==> config.mk <==
export PLATFORM = asap7
export DESIGN_NAME = fifo_rd_ctrl
export DESIGN_NICKNAME = d
export VERILOG_FILES = /design/src/rtl/fifo_rd_ctrl.sv
export SDC_FILE = /design/constraint.sdc
export NUM_CORES = 1
export LEC_CHECK = 0
export BUFFER_PORTS_ARGS = -buffer_cell BUFx2_ASAP7_75t_R
export CORE_AREA = 1 1 5.1 5.3
export CORNER = TC
export CTS_CLUSTER_SIZE = 20
export DETAILED_ROUTE_END_ITERATION = 10
export DIE_AREA = 0 0 6.1 6.3
export PLACE_DENSITY = 0.78
export SLEW_MARGIN = 5
export SYNTH_ARGS = -nofsm -noshare
export SYNTH_HDL_FRONTEND = slang
export SYNTH_SLANG_ARGS = --single-unit
export TNS_END_PERCENT = 50
==> constraint.sdc <==
# times in ps, capacitances in fF
create_clock -name clk -period 575 [get_ports clk]
set_clock_uncertainty 15 [all_clocks]
set_input_delay 28.75 -clock clk [delete_from_list [all_inputs] [get_ports clk]]
set_output_delay 28.75 -clock clk [all_outputs]
set_load 10 [all_outputs]
==> src/rtl/fifo_rd_ctrl.sv <==
// fifo_rd_ctrl -- read-side control of the asynchronous FIFO (read clock domain).
//
// Decodes the synchronized Gray write pointer to binary, advances the binary
// read pointer on accepted reads, and registers empty / underflow status.
// With `FIFO_RD_LEVEL_EN defined it also registers the fill level and an
// almost-empty flag. Without it, rd_level is tied to 0 and almost_empty
// follows empty, so the port list is the same in both builds.
//
// Ports:
//   clk          read-domain clock
//   reset        synchronous, active-high reset
//   rd_en        read request from the consumer
//   wq2_gray     synchronized Gray-coded write pointer (ADDR_W+1 bits)
//   rd_ptr       registered binary read pointer (to the read->write synchronizer)
//   rd_addr      RAM read address, rd_ptr[ADDR_W-1:0]
//   rd_fire      combinational accepted read, rd_en & ~empty
//   empty        registered empty flag
//   underflow    registered one-cycle pulse per rejected read
//   rd_level     registered occupancy 0..2**ADDR_W (level build only)
//   almost_empty registered rd_level <= AE_THRESH (level build only)
module fifo_rd_ctrl #(
  parameter int ADDR_W    = 4,
  parameter int AE_THRESH = 2
) (
  input  logic              clk,
  input  logic              reset,
  input  logic              rd_en,
  input  logic [ADDR_W:0]   wq2_gray,
  output logic [ADDR_W:0]   rd_ptr,
  output logic [ADDR_W-1:0] rd_addr,
  output logic              rd_fire,
  output logic              empty,
  output logic              underflow,
  output logic [ADDR_W:0]   rd_level,
  output logic              almost_empty
);

  localparam int              PW     = ADDR_W + 1;
  localparam logic [PW-1:0]   DEPTH  = PW'(2 ** ADDR_W);
  localparam logic [PW-1:0]   AE_LIM = PW'(AE_THRESH);

  function automatic logic [PW-1:0] gray2bin(input logic [PW-1:0] g);
    logic [PW-1:0] b;
    b[PW-1] = g[PW-1];
    for (int i = PW - 2; i >= 0; i--) begin
      b[i] = b[i+1] ^ g[i];
    end
    return b;
  endfunction

  // A distance above the depth only arises from incoherent pointers; clamp it.
  function automatic logic [PW-1:0] sat_level(input logic [PW-1:0] diff);
    if (diff > DEPTH) return DEPTH;
    else              return diff;
  endfunction

  logic [PW-1:0] wbin;
  logic [PW-1:0] rd_ptr_nxt;

  assign wbin       = gray2bin(wq2_gray);
  assign rd_fire    = rd_en & ~empty;
  assign rd_ptr_nxt = rd_ptr + PW'(rd_fire);
  assign rd_addr    = rd_ptr[ADDR_W-1:0];

  // Comparing against the next pointer makes empty rise on the same edge
  // that consumes the last entry.
  always_ff @(posedge clk) begin
    if (reset) begin
      rd_ptr    <= '0;
      empty     <= 1'b1;
      underflow <= 1'b0;
    end else begin
      rd_ptr    <= rd_ptr_nxt;
      empty     <= (rd_ptr_nxt == wbin);
      underflow <= rd_en & empty;
    end
  end

`ifdef FIFO_RD_LEVEL_EN
  logic [PW-1:0] level_nxt;

  assign level_nxt = sat_level(wbin - rd_ptr_nxt);

  always_ff @(posedge clk) begin
    if (reset) begin
      rd_level     <= '0;
      almost_empty <= 1'b1;
    end else begin
      rd_level     <= level_nxt;
      almost_empty <= (level_nxt <= AE_LIM);
    end
  end
`else
  // AE_THRESH and the saturation helper have no effect without the level logic.
  logic [PW-1:0] unused_level;

  assign unused_level = AE_LIM ^ sat_level('0);
  assign rd_level     = '0;
  assign almost_empty = empty;
`endif

endmodule

==> results_dict.tcl, run 1 <==
set metrics [dict create \
    grt.overflow.total 0 \
    critPathKind "reg -> reg" \
    r2r-start "almost_empty" \
    p_int_w 0.0000287 \
    nFillCells 94 \
    synthCells 70 \
    slew_viol_final 0 \
    io_pins 26 \
    worstSetupStartpointType "flip-flop" \
    path_max_fanout 5 \
    swShare_pct 37.2 \
    io_buffers 20 \
    ys_warn_count 1 \
    die_w_um 6.10 \
    wl_per_cell_um 1.18 \
    power.switching_w 0.0000170 \
    finalSetupTns_ps 0 \
    p_seq_share_pct 34.5 \
    avgSynthCellArea_um2 0.114 \
    antenna_left 0 \
    hp-class "in -> reg" \
    max-slew-margin-rel_pct 83.2 \
    fp.dieArea_um2 38.4 \
    grt_pass1_wl_um 231 \
    synth_area_um2 8.00 \
    totalWireLength_um 141 \
    cts_sinks 7 \
    drt_iter0_markers 1 \
    dpl-instance-area_um2 9.78 \
    nets 99 \
    path_clk_slew_ps 15 \
    drtPass1Iterations 2 \
    cts_inserted_buffers 3 \
    grt_max_degree 7 \
    area_delta_synth_final_pct 27.7 \
    p_clk_share_pct 26.8 \
    yosysUniqueCellTypes 24 \
    cts_setup_buffers 0 \
    hold_violations 0 \
    drive_gt1_share_pct 54.4 \
    htree_levels 1 \
    synth_area_leaders "DFFHQNx1, BUFx2, XNOR2x2" \
    grt_pass1_vias 572 \
    clk_latency_ps 38 \
    ys_seq_area_share_pct 25.5 \
    synth_top_area_share_pct 25.5 \
    power_density_mw_per_mm2 4480 \
    crit_required_ps 588 \
    final_util_pct 62.3 \
    core_um2 16.4 \
    final_area_um2 10.2 \
    clockBufferDepth 2 \
    period_share_pct 46.5 \
    min_period_ps 267 \
    tightest_slew_ps 53.7 \
    num_antenna_cells 0 \
    hpwl_um 120 \
    endpoint "almost_empty" \
    r2r_setup_slack_ps 308 \
    cts_resized 0 \
    cts-root-buf "BUFx2" \
    initial_utilization_pct 48.8 \
    yosys.area.top_type "DFFHQNx1" \
    vias 595 \
    routed_via_density 4.96 \
    grt_usage_pct 5.07 \
    crit_path_end_kind "flip-flop" \
    crit_arrival_ps 280 \
    leakagePower_nw 8.65 \
    ir_drop_v 0.00108 \
    rows 15 \
    setup_viol 0 \
    rsz0062_at_grt "false" \
    fmaxAchievable_mhz 3740 \
    gp_congestion 0.466 \
    drc 0 \
    r2r-end "almost_empty" \
    cap_violations 0 \
    synth-seq-cells 7 \
    status "complete, no violations" \
    die_h_um 6.30 \
    cts_tree "done" \
    comb_power_share_pct 38.7 \
    startpoint "almost_empty" \
    rr_worst_depth 6 \
]
-- registers in the layout (all words and copies together), names as in the netlist --
signal and cells:
underflow 1, rd_ptr 5, almost_empty 1
-- critical path, stage by stage, from the launching register on --
cell and delay (ps):
DFFHQNx1 62, NAND2x2 18, OR4x1 55, XOR2x2 40
AO21x1 18, AO32x1 27, AO31x2 22
-- how the worst min path moves through the flow --
stage	cells past startpoint	end	startpoint
after floorplan	1	rd_ptr[0]	reset
after detailed placement	2	rd_ptr[0]	reset
after global routing	3	rd_ptr[0]	reset
after CTS	3	rd_ptr[0]	reset
final	3	rd_ptr[0]	reset
after global placement	2	rd_ptr[0]	reset
-- cell usage after synthesis (all sizes together) --
cell	count
OA21	4
BUF	10
AO31	1
XOR2	3
OR4	2
NAND2	2
INV	13
OR2	2
OR3	4
NOR2	3
AO21	1
XNOR2	6
OA211	3
TIELO	1
DFFHQN	7
AND3	4
AND2	2
AO32	1
AO22	1
-- per-stage QoR --
step | hold WS (ps) | power [W] | setup WS [ps] | cells
floorplan | 11.2 | 0.0000315 | 273 | 74
global placement | 34.3 | 0.0000336 | 304 | 114
detailed placement | 34.9 | 0.0000337 | 303 | 114
global route | 6.91 | 0.0000475 | 302 | 120
CTS | 7.85 | 0.0000461 | 308 | 120
finish | 8.86 | 0.0000457 | 308 | 120
-- kinds of logic after synthesis --
| family | count (synthesis) | share of synthesized area [%] |
|---|---|---|
| buffers and inverters | 23 | 16.9 |
| and+or+nand+nor | 19 | 22.0 |
| AOI/OAI and AO/OA | 11 | 16.6 |
| xor gates and xnor gates | 9 | 18.4 |
| DFF | 7 | 25.5 |
| other | 1 | 0.546 |
-- placed cells by master, fill, tap and decap left out, drive strengths merged --
cell type	instances
AND2	2
AND3	4
AO21	1
AO22	1
AO31	1
AO32	1
BUF	26
DFFHQN	7
INV	13
NAND2	2
NOR2	3
OA21	4
OA211	3
OR2	2
OR3	4
OR4	2
TIELO	5
XNOR2	6
XOR2	3
-- timing repair --
action | in CTS | in global routing
endpoints found under the setup margin | 0 | 0
hold buffers | 2 | 0
hold endpoints to repair | 3 | 0
-- final cells by class --
type                            count  area (µm²)  share of cell area [%]
Tie cell                            5       0.219                    2.14
Sequential cell                     7        2.04                    20.0
Clock buffer                        4       0.292                    2.85
Multi-Input combinational cell     39        4.56                    44.7
Inverter                           13       0.627                    6.13
Timing Repair Buffer               22        1.60                    15.7
Tap cell                           30       0.875                    8.56
-- metal layers --
metal,vias up,part of all wire [%],GRT usage (%),wire [µm]
M7,-,0,0,0
M6,0,0,0,0
M5,0,7.1,2.72,10
M4,19,11,4.13,15
M3,41,48,9.03,67
M2,288,33,9.39,47
M1,247,-,-,-
-- power groups by stage --
stage	Combinational, W	Clock, W	Sequential, W
4_1_cts	0.0000178	0.0000125	0.0000158
3_3_place_gp	0.0000174	0	0.0000162
2_1_floorplan	0.0000154	0	0.0000161
6_report	0.0000177	0.0000123	0.0000158
5_1_grt	0.0000183	0.0000134	0.0000158
3_5_place_dp	0.0000175	0	0.0000162
Note: power is estimated with default switching activity, not from simulation.
==> inputs of run 2 (changes only) <==
Settings changed: CORE_AREA 1 1 5.1 5.3 to unset, CORE_MARGIN set to 1, CORE_UTILIZATION set to 47, DIE_AREA 0 0 6.1 6.3 to unset, PLACE_DENSITY 0.78 to 0.75.
Clock period 575 ps to 261 ps, I/O delays scaled along.
==> results_dict.tcl, run 2 (synthesis results as in run 1) <==
set metrics [dict create \
    drc 0 \
    num_antenna_cells 0 \
    dr_wl_m4_um 19 \
    worstSetupStartpointType "flip-flop" \
    highest_layer "M5" \
    largest_register "rd_ptr" \
    period_share_pct 101 \
    max-slew-margin-rel_pct 82.3 \
    hold_slack_ps 11.8 \
    cts_sinks 7 \
    violations "negative setup slack" \
    min_period_ps 264 \
    crit_arrival_ps 278 \
    wl_m3_um 67 \
    cap_violations 0 \
    drive_gt1_share_pct 58.9 \
    cts_setup_buffers 0 \
    grt.overflow.total 0 \
    hp-class "in -> reg" \
    die_w_um 6.13 \
    p_total_w 0.000116 \
    wl_per_cell_um 1.24 \
    nets 104 \
    grt_pass1_wl_um 248 \
    ir_drop_v 0.00338 \
    vias 629 \
    crit_path_end_kind "flip-flop" \
    post-place-ws_ps -4.23 \
    r2r-start "almost_empty" \
    path_clk_slew_ps 18 \
    grt_pass1_vias 643 \
    io_pins 26 \
    final_common_cell "BUFx2" \
    status "finished, violations left" \
    setup_ws_ps -2.70 \
    leakagePower_nw 9.83 \
    grt_usage_pct 5.50 \
    cts_resized 0 \
    initial_utilization_pct 52.3 \
    power_density_mw_per_mm2 10700 \
    largest_register_ffs 5 \
    cts_tree "done" \
    rows 14 \
    r2r-end "almost_empty" \
    gp_congestion 0.483 \
    startpoint "almost_empty" \
    rr_worst_depth 6 \
    path_max_fanout 4 \
    routed_via_density 5.11 \
    drtPass1Iterations 2 \
    clockBufferDepth 2 \
    rsz0062_at_grt "true" \
    finalSetupTns_ps -2.70 \
    htree_levels 1 \
    die_h_um 6.13 \
    io_buffers 20 \
    fp.dieArea_um2 37.5 \
    antenna_left 0 \
    totalWireLength_um 152 \
    crit_required_ps 276 \
    hold_violations 0 \
    reg_top3 "rd_ptr (5), almost_empty (1), underflow (1)" \
    endpoint "almost_empty" \
    setup_viol 1 \
    clk_latency_ps 39 \
    drt_iter0_markers 1 \
    core_um2 15.3 \
    area_delta_synth_final_pct 35.7 \
    cts_inserted_buffers 3 \
    cts-root-buf "BUFx2" \
    final_cell_mix "BUFx2, INVx1, DFFHQNx1" \
    critPathKind "reg -> reg" \
    fmaxAchievable_mhz 3790 \
    r2r_setup_slack_ps -3 \
    tightest_slew_ps 56.5 \
    hpwl_um 121 \
    grt_max_degree 7 \
    wirelength_m2_um 52 \
    slew_viol_final 0 \
]
[run 2: worst max-delay path, cell delays in order (launching register included)]
cell and delay [ps]:
DFFHQNx1 63, NAND2x2 19, OR4x1 51, XOR2x2 38
AO21x1 18, AO32x1 28, AO31x2 22
[run 2: what timing repair did]
| action | CTS | global route |
|---|---|---|
| pin swaps | 1 | 0 |
| endpoints found under the hold margin | 5 | 0 |
| gates cloned | 0 | 0 |
| endpoints found under the setup margin | 1 | 2 |
| hold buffers | 5 | 0 |
[run 2: worst min-delay path by stage]
| stage | endpoint | cells past startpoint | from |
|---|---|---|---|
| final | underflow | 4 | rd_en |
| after global routing | underflow | 4 | rd_en |
| after CTS | underflow | 4 | rd_en |
| after detailed placement | rd_ptr[0] | 2 | reset |
| after global placement | rd_ptr[0] | 2 | reset |
| after floorplan | rd_ptr[0] | 1 | reset |
[run 2: final cells by class]
| type | count | area [µm²] |
|---|---|---|
| multi-input combinational | 39 | 4.68 |
| timing repair buffer | 27 | 2.00 |
| tap | 28 | 0.816 |
| tie | 5 | 0.219 |
| sequential | 7 | 2.04 |
| clock buffer | 4 | 0.423 |
| fill | 94 | 4.45 |
| inverter | 13 | 0.685 |
[run 2: power by group]
group / leakage [nW] / switching, W / internal, W / total [W]
Sequential: 1.56 / 0.00000149 / 0.0000333 / 0.0000348
Clock: 0.512 / 0.0000131 / 0.0000277 / 0.0000408
Combinational: 7.76 / 0.0000251 / 0.0000155 / 0.0000407
Total: 9.83 / 0.0000397 / 0.0000765 / 0.000116
[run 2: routing by layer]
layer  global-route usage (%)  vias up
M3                       10.1       35
M5                       4.73        0
M7                          0        -
M1                          -      257
M4                       2.95       14
M2                       9.70      323
M6                          0        0
[run 2: metrics by stage]
step | instances | area (µm²) | util, %
2_1_floorplan | 74 | 8.35 | -
3_3_place_gp | 114 | 10.1 | 65.8
3_5_place_dp | 114 | 10.1 | 65.8
4_1_cts | 123 | 10.9 | 71.0
5_1_grt | 123 | 10.9 | 71.0
6_report | 123 | 10.9 | 71.0
==> inputs of run 3 (changes only) <==
Settings changed: BUFFER_PORTS_ARGS -buffer_cell BUFx2_ASAP7_75t_R to -buffer_cell BUFx3_ASAP7_75t_R, GPL_TIMING_DRIVEN set to 0.
==> results_dict.tcl, run 3 (synthesis results as in run 1) <==
set metrics [dict create \
    area_delta_synth_final_pct 45.7 \
    largest_register "rd_ptr" \
    path_clk_slew_ps 14 \
    cts_tree "done" \
    drtPass1Iterations 2 \
    hold_violations 0 \
    leakagePower_nw 11.6 \
    initial_utilization_pct 52.3 \
    fp.dieArea_um2 37.5 \
    io_buffers 20 \
    drc 0 \
    slew_viol_final 0 \
    core_um2 15.3 \
    grt_pass1_vias 643 \
    die_h_um 6.13 \
    gp_congestion 0.501 \
    totalWireLength_um 148 \
    wl_m3_um 71 \
    cts_sinks 7 \
    nets 113 \
    cts_inserted_buffers 3 \
    routed_via_density 4.84 \
    crit_arrival_ps 279 \
    ir_drop_v 0.00227 \
    setup_viol 1 \
    crit_path_end_kind "flip-flop" \
    worstSetupStartpointType "flip-flop" \
    wirelength_m2_um 50 \
    p_total_w 0.000106 \
    htree_levels 1 \
    finalSetupTns_ps -6.54 \
    drt_iter0_markers 20 \
    die_w_um 6.13 \
    grt_max_degree 7 \
    rows 14 \
    period_share_pct 103 \
    drive_gt1_share_pct 62.5 \
    grt.overflow.total 0 \
    hp-class "in -> reg" \
    final_cell_mix "BUFx3, BUFx2, INVx1" \
    status "finished, violations left" \
    num_antenna_cells 0 \
    fmaxAchievable_mhz 3740 \
    setup_ws_ps -6.54 \
    hpwl_um 126 \
    tightest_slew_ps 57.8 \
    rsz0062_at_grt "true" \
    critPathKind "reg -> reg" \
    clk_latency_ps 37 \
    hold_slack_ps 13.3 \
    reg_top3 "rd_ptr (5), almost_empty (1), underflow (1)" \
    power_density_mw_per_mm2 9080 \
    io_pins 26 \
    wl_per_cell_um 1.12 \
    final_common_cell "BUFx3" \
    grt_pass1_wl_um 248 \
    multi_input_comb_area_um2 4.68 \
    cap_violations 0 \
    min_period_ps 268 \
    vias 639 \
    dr_wl_m4_um 15 \
    nFillCells 85 \
    seq_area_um2 2.04 \
    cts-root-buf "BUFx2" \
    antenna_left 0 \
    path_max_fanout 5 \
    violations "negative setup slack" \
    grt_usage_pct 5.43 \
    largest_register_ffs 5 \
    crit_required_ps 273 \
    max-slew-margin-rel_pct 81.9 \
    clockBufferDepth 2 \
]
-- run 3: cell types whose count changed in the layout (fill, tap and decap cells not counted), sizes merged --
cell,change
BUF,+9
-- run 3: metal layers --
layer  vias up  share of wire (%)  GRT usage (%)
M1         275                  -              -
M2         317                 34           9.46
M3          34                 48           11.0
M4          13                 10           2.36
M5           0                7.4           4.00
M6           0                  0              0
M7           -                  0              0
-- run 3: final cells by class --
class | instances | share of cell area (%)
repair buffers | 26 | 18.9
multi-input cells | 39 | 40.1
clock buffers | 4 | 2.50
plain buffers | 10 | 6.25
inverters | 13 | 5.88
flip-flops and latches | 7 | 17.5
well taps | 28 | 7.00
tie cells | 5 | 1.88
-- run 3: worst paths after layout --
kind | startpoint | to | slack, ps | cells past startpoint
worst max-delay path | almost_empty | almost_empty | -7 | 6
worst max register to register | almost_empty | almost_empty | -7 | 6
worst min register to register | almost_empty | underflow | 64 | 2
worst min-delay path | rd_en | underflow | 13 | 4
-- run 3: what timing repair did --
action	CTS	global route
endpoints found under the setup margin	1	1
hold buffers	5	0
endpoints found under the hold margin	7	0
setup buffers	0	1
pin swaps	1	1
resized for setup	0	0
-- run 3: per-stage QoR --
| stage | cells | setup WS [ps] | instance area [µm²] | utilization (%) |
|---|---|---|---|---|
| 2_1_floorplan | 74 | -5.89 | 8.35 | - |
| 4_1_cts | 131 | -5.04 | 11.6 | 75.6 |
| 6_report | 132 | -6.54 | 11.7 | 76.2 |
| 3_3_place_gp | 122 | -11.1 | 10.9 | 71.3 |
| 5_1_grt | 132 | -13.5 | 11.7 | 76.2 |
| 3_5_place_dp | 122 | -14.7 | 10.9 | 71.3 |
-- run 3: worst max-delay path, cell delays in order (launching register included) --
cell,delay (ps)
DFFHQNx1,63
NAND2x2,19
OR4x1,53
XOR2x2,40
AO21x1,17
AO32x1,27
AO31x2,22
-- run 3: where the power goes --
| group | internal (W) | leakage, nW | switching [W] |
|---|---|---|---|
| Combinational | 0.0000190 | 9.73 | 0.0000255 |
| Sequential | 0.0000334 | 1.56 | 0.00000154 |
| Clock | 0.0000154 | 0.273 | 0.0000111 |
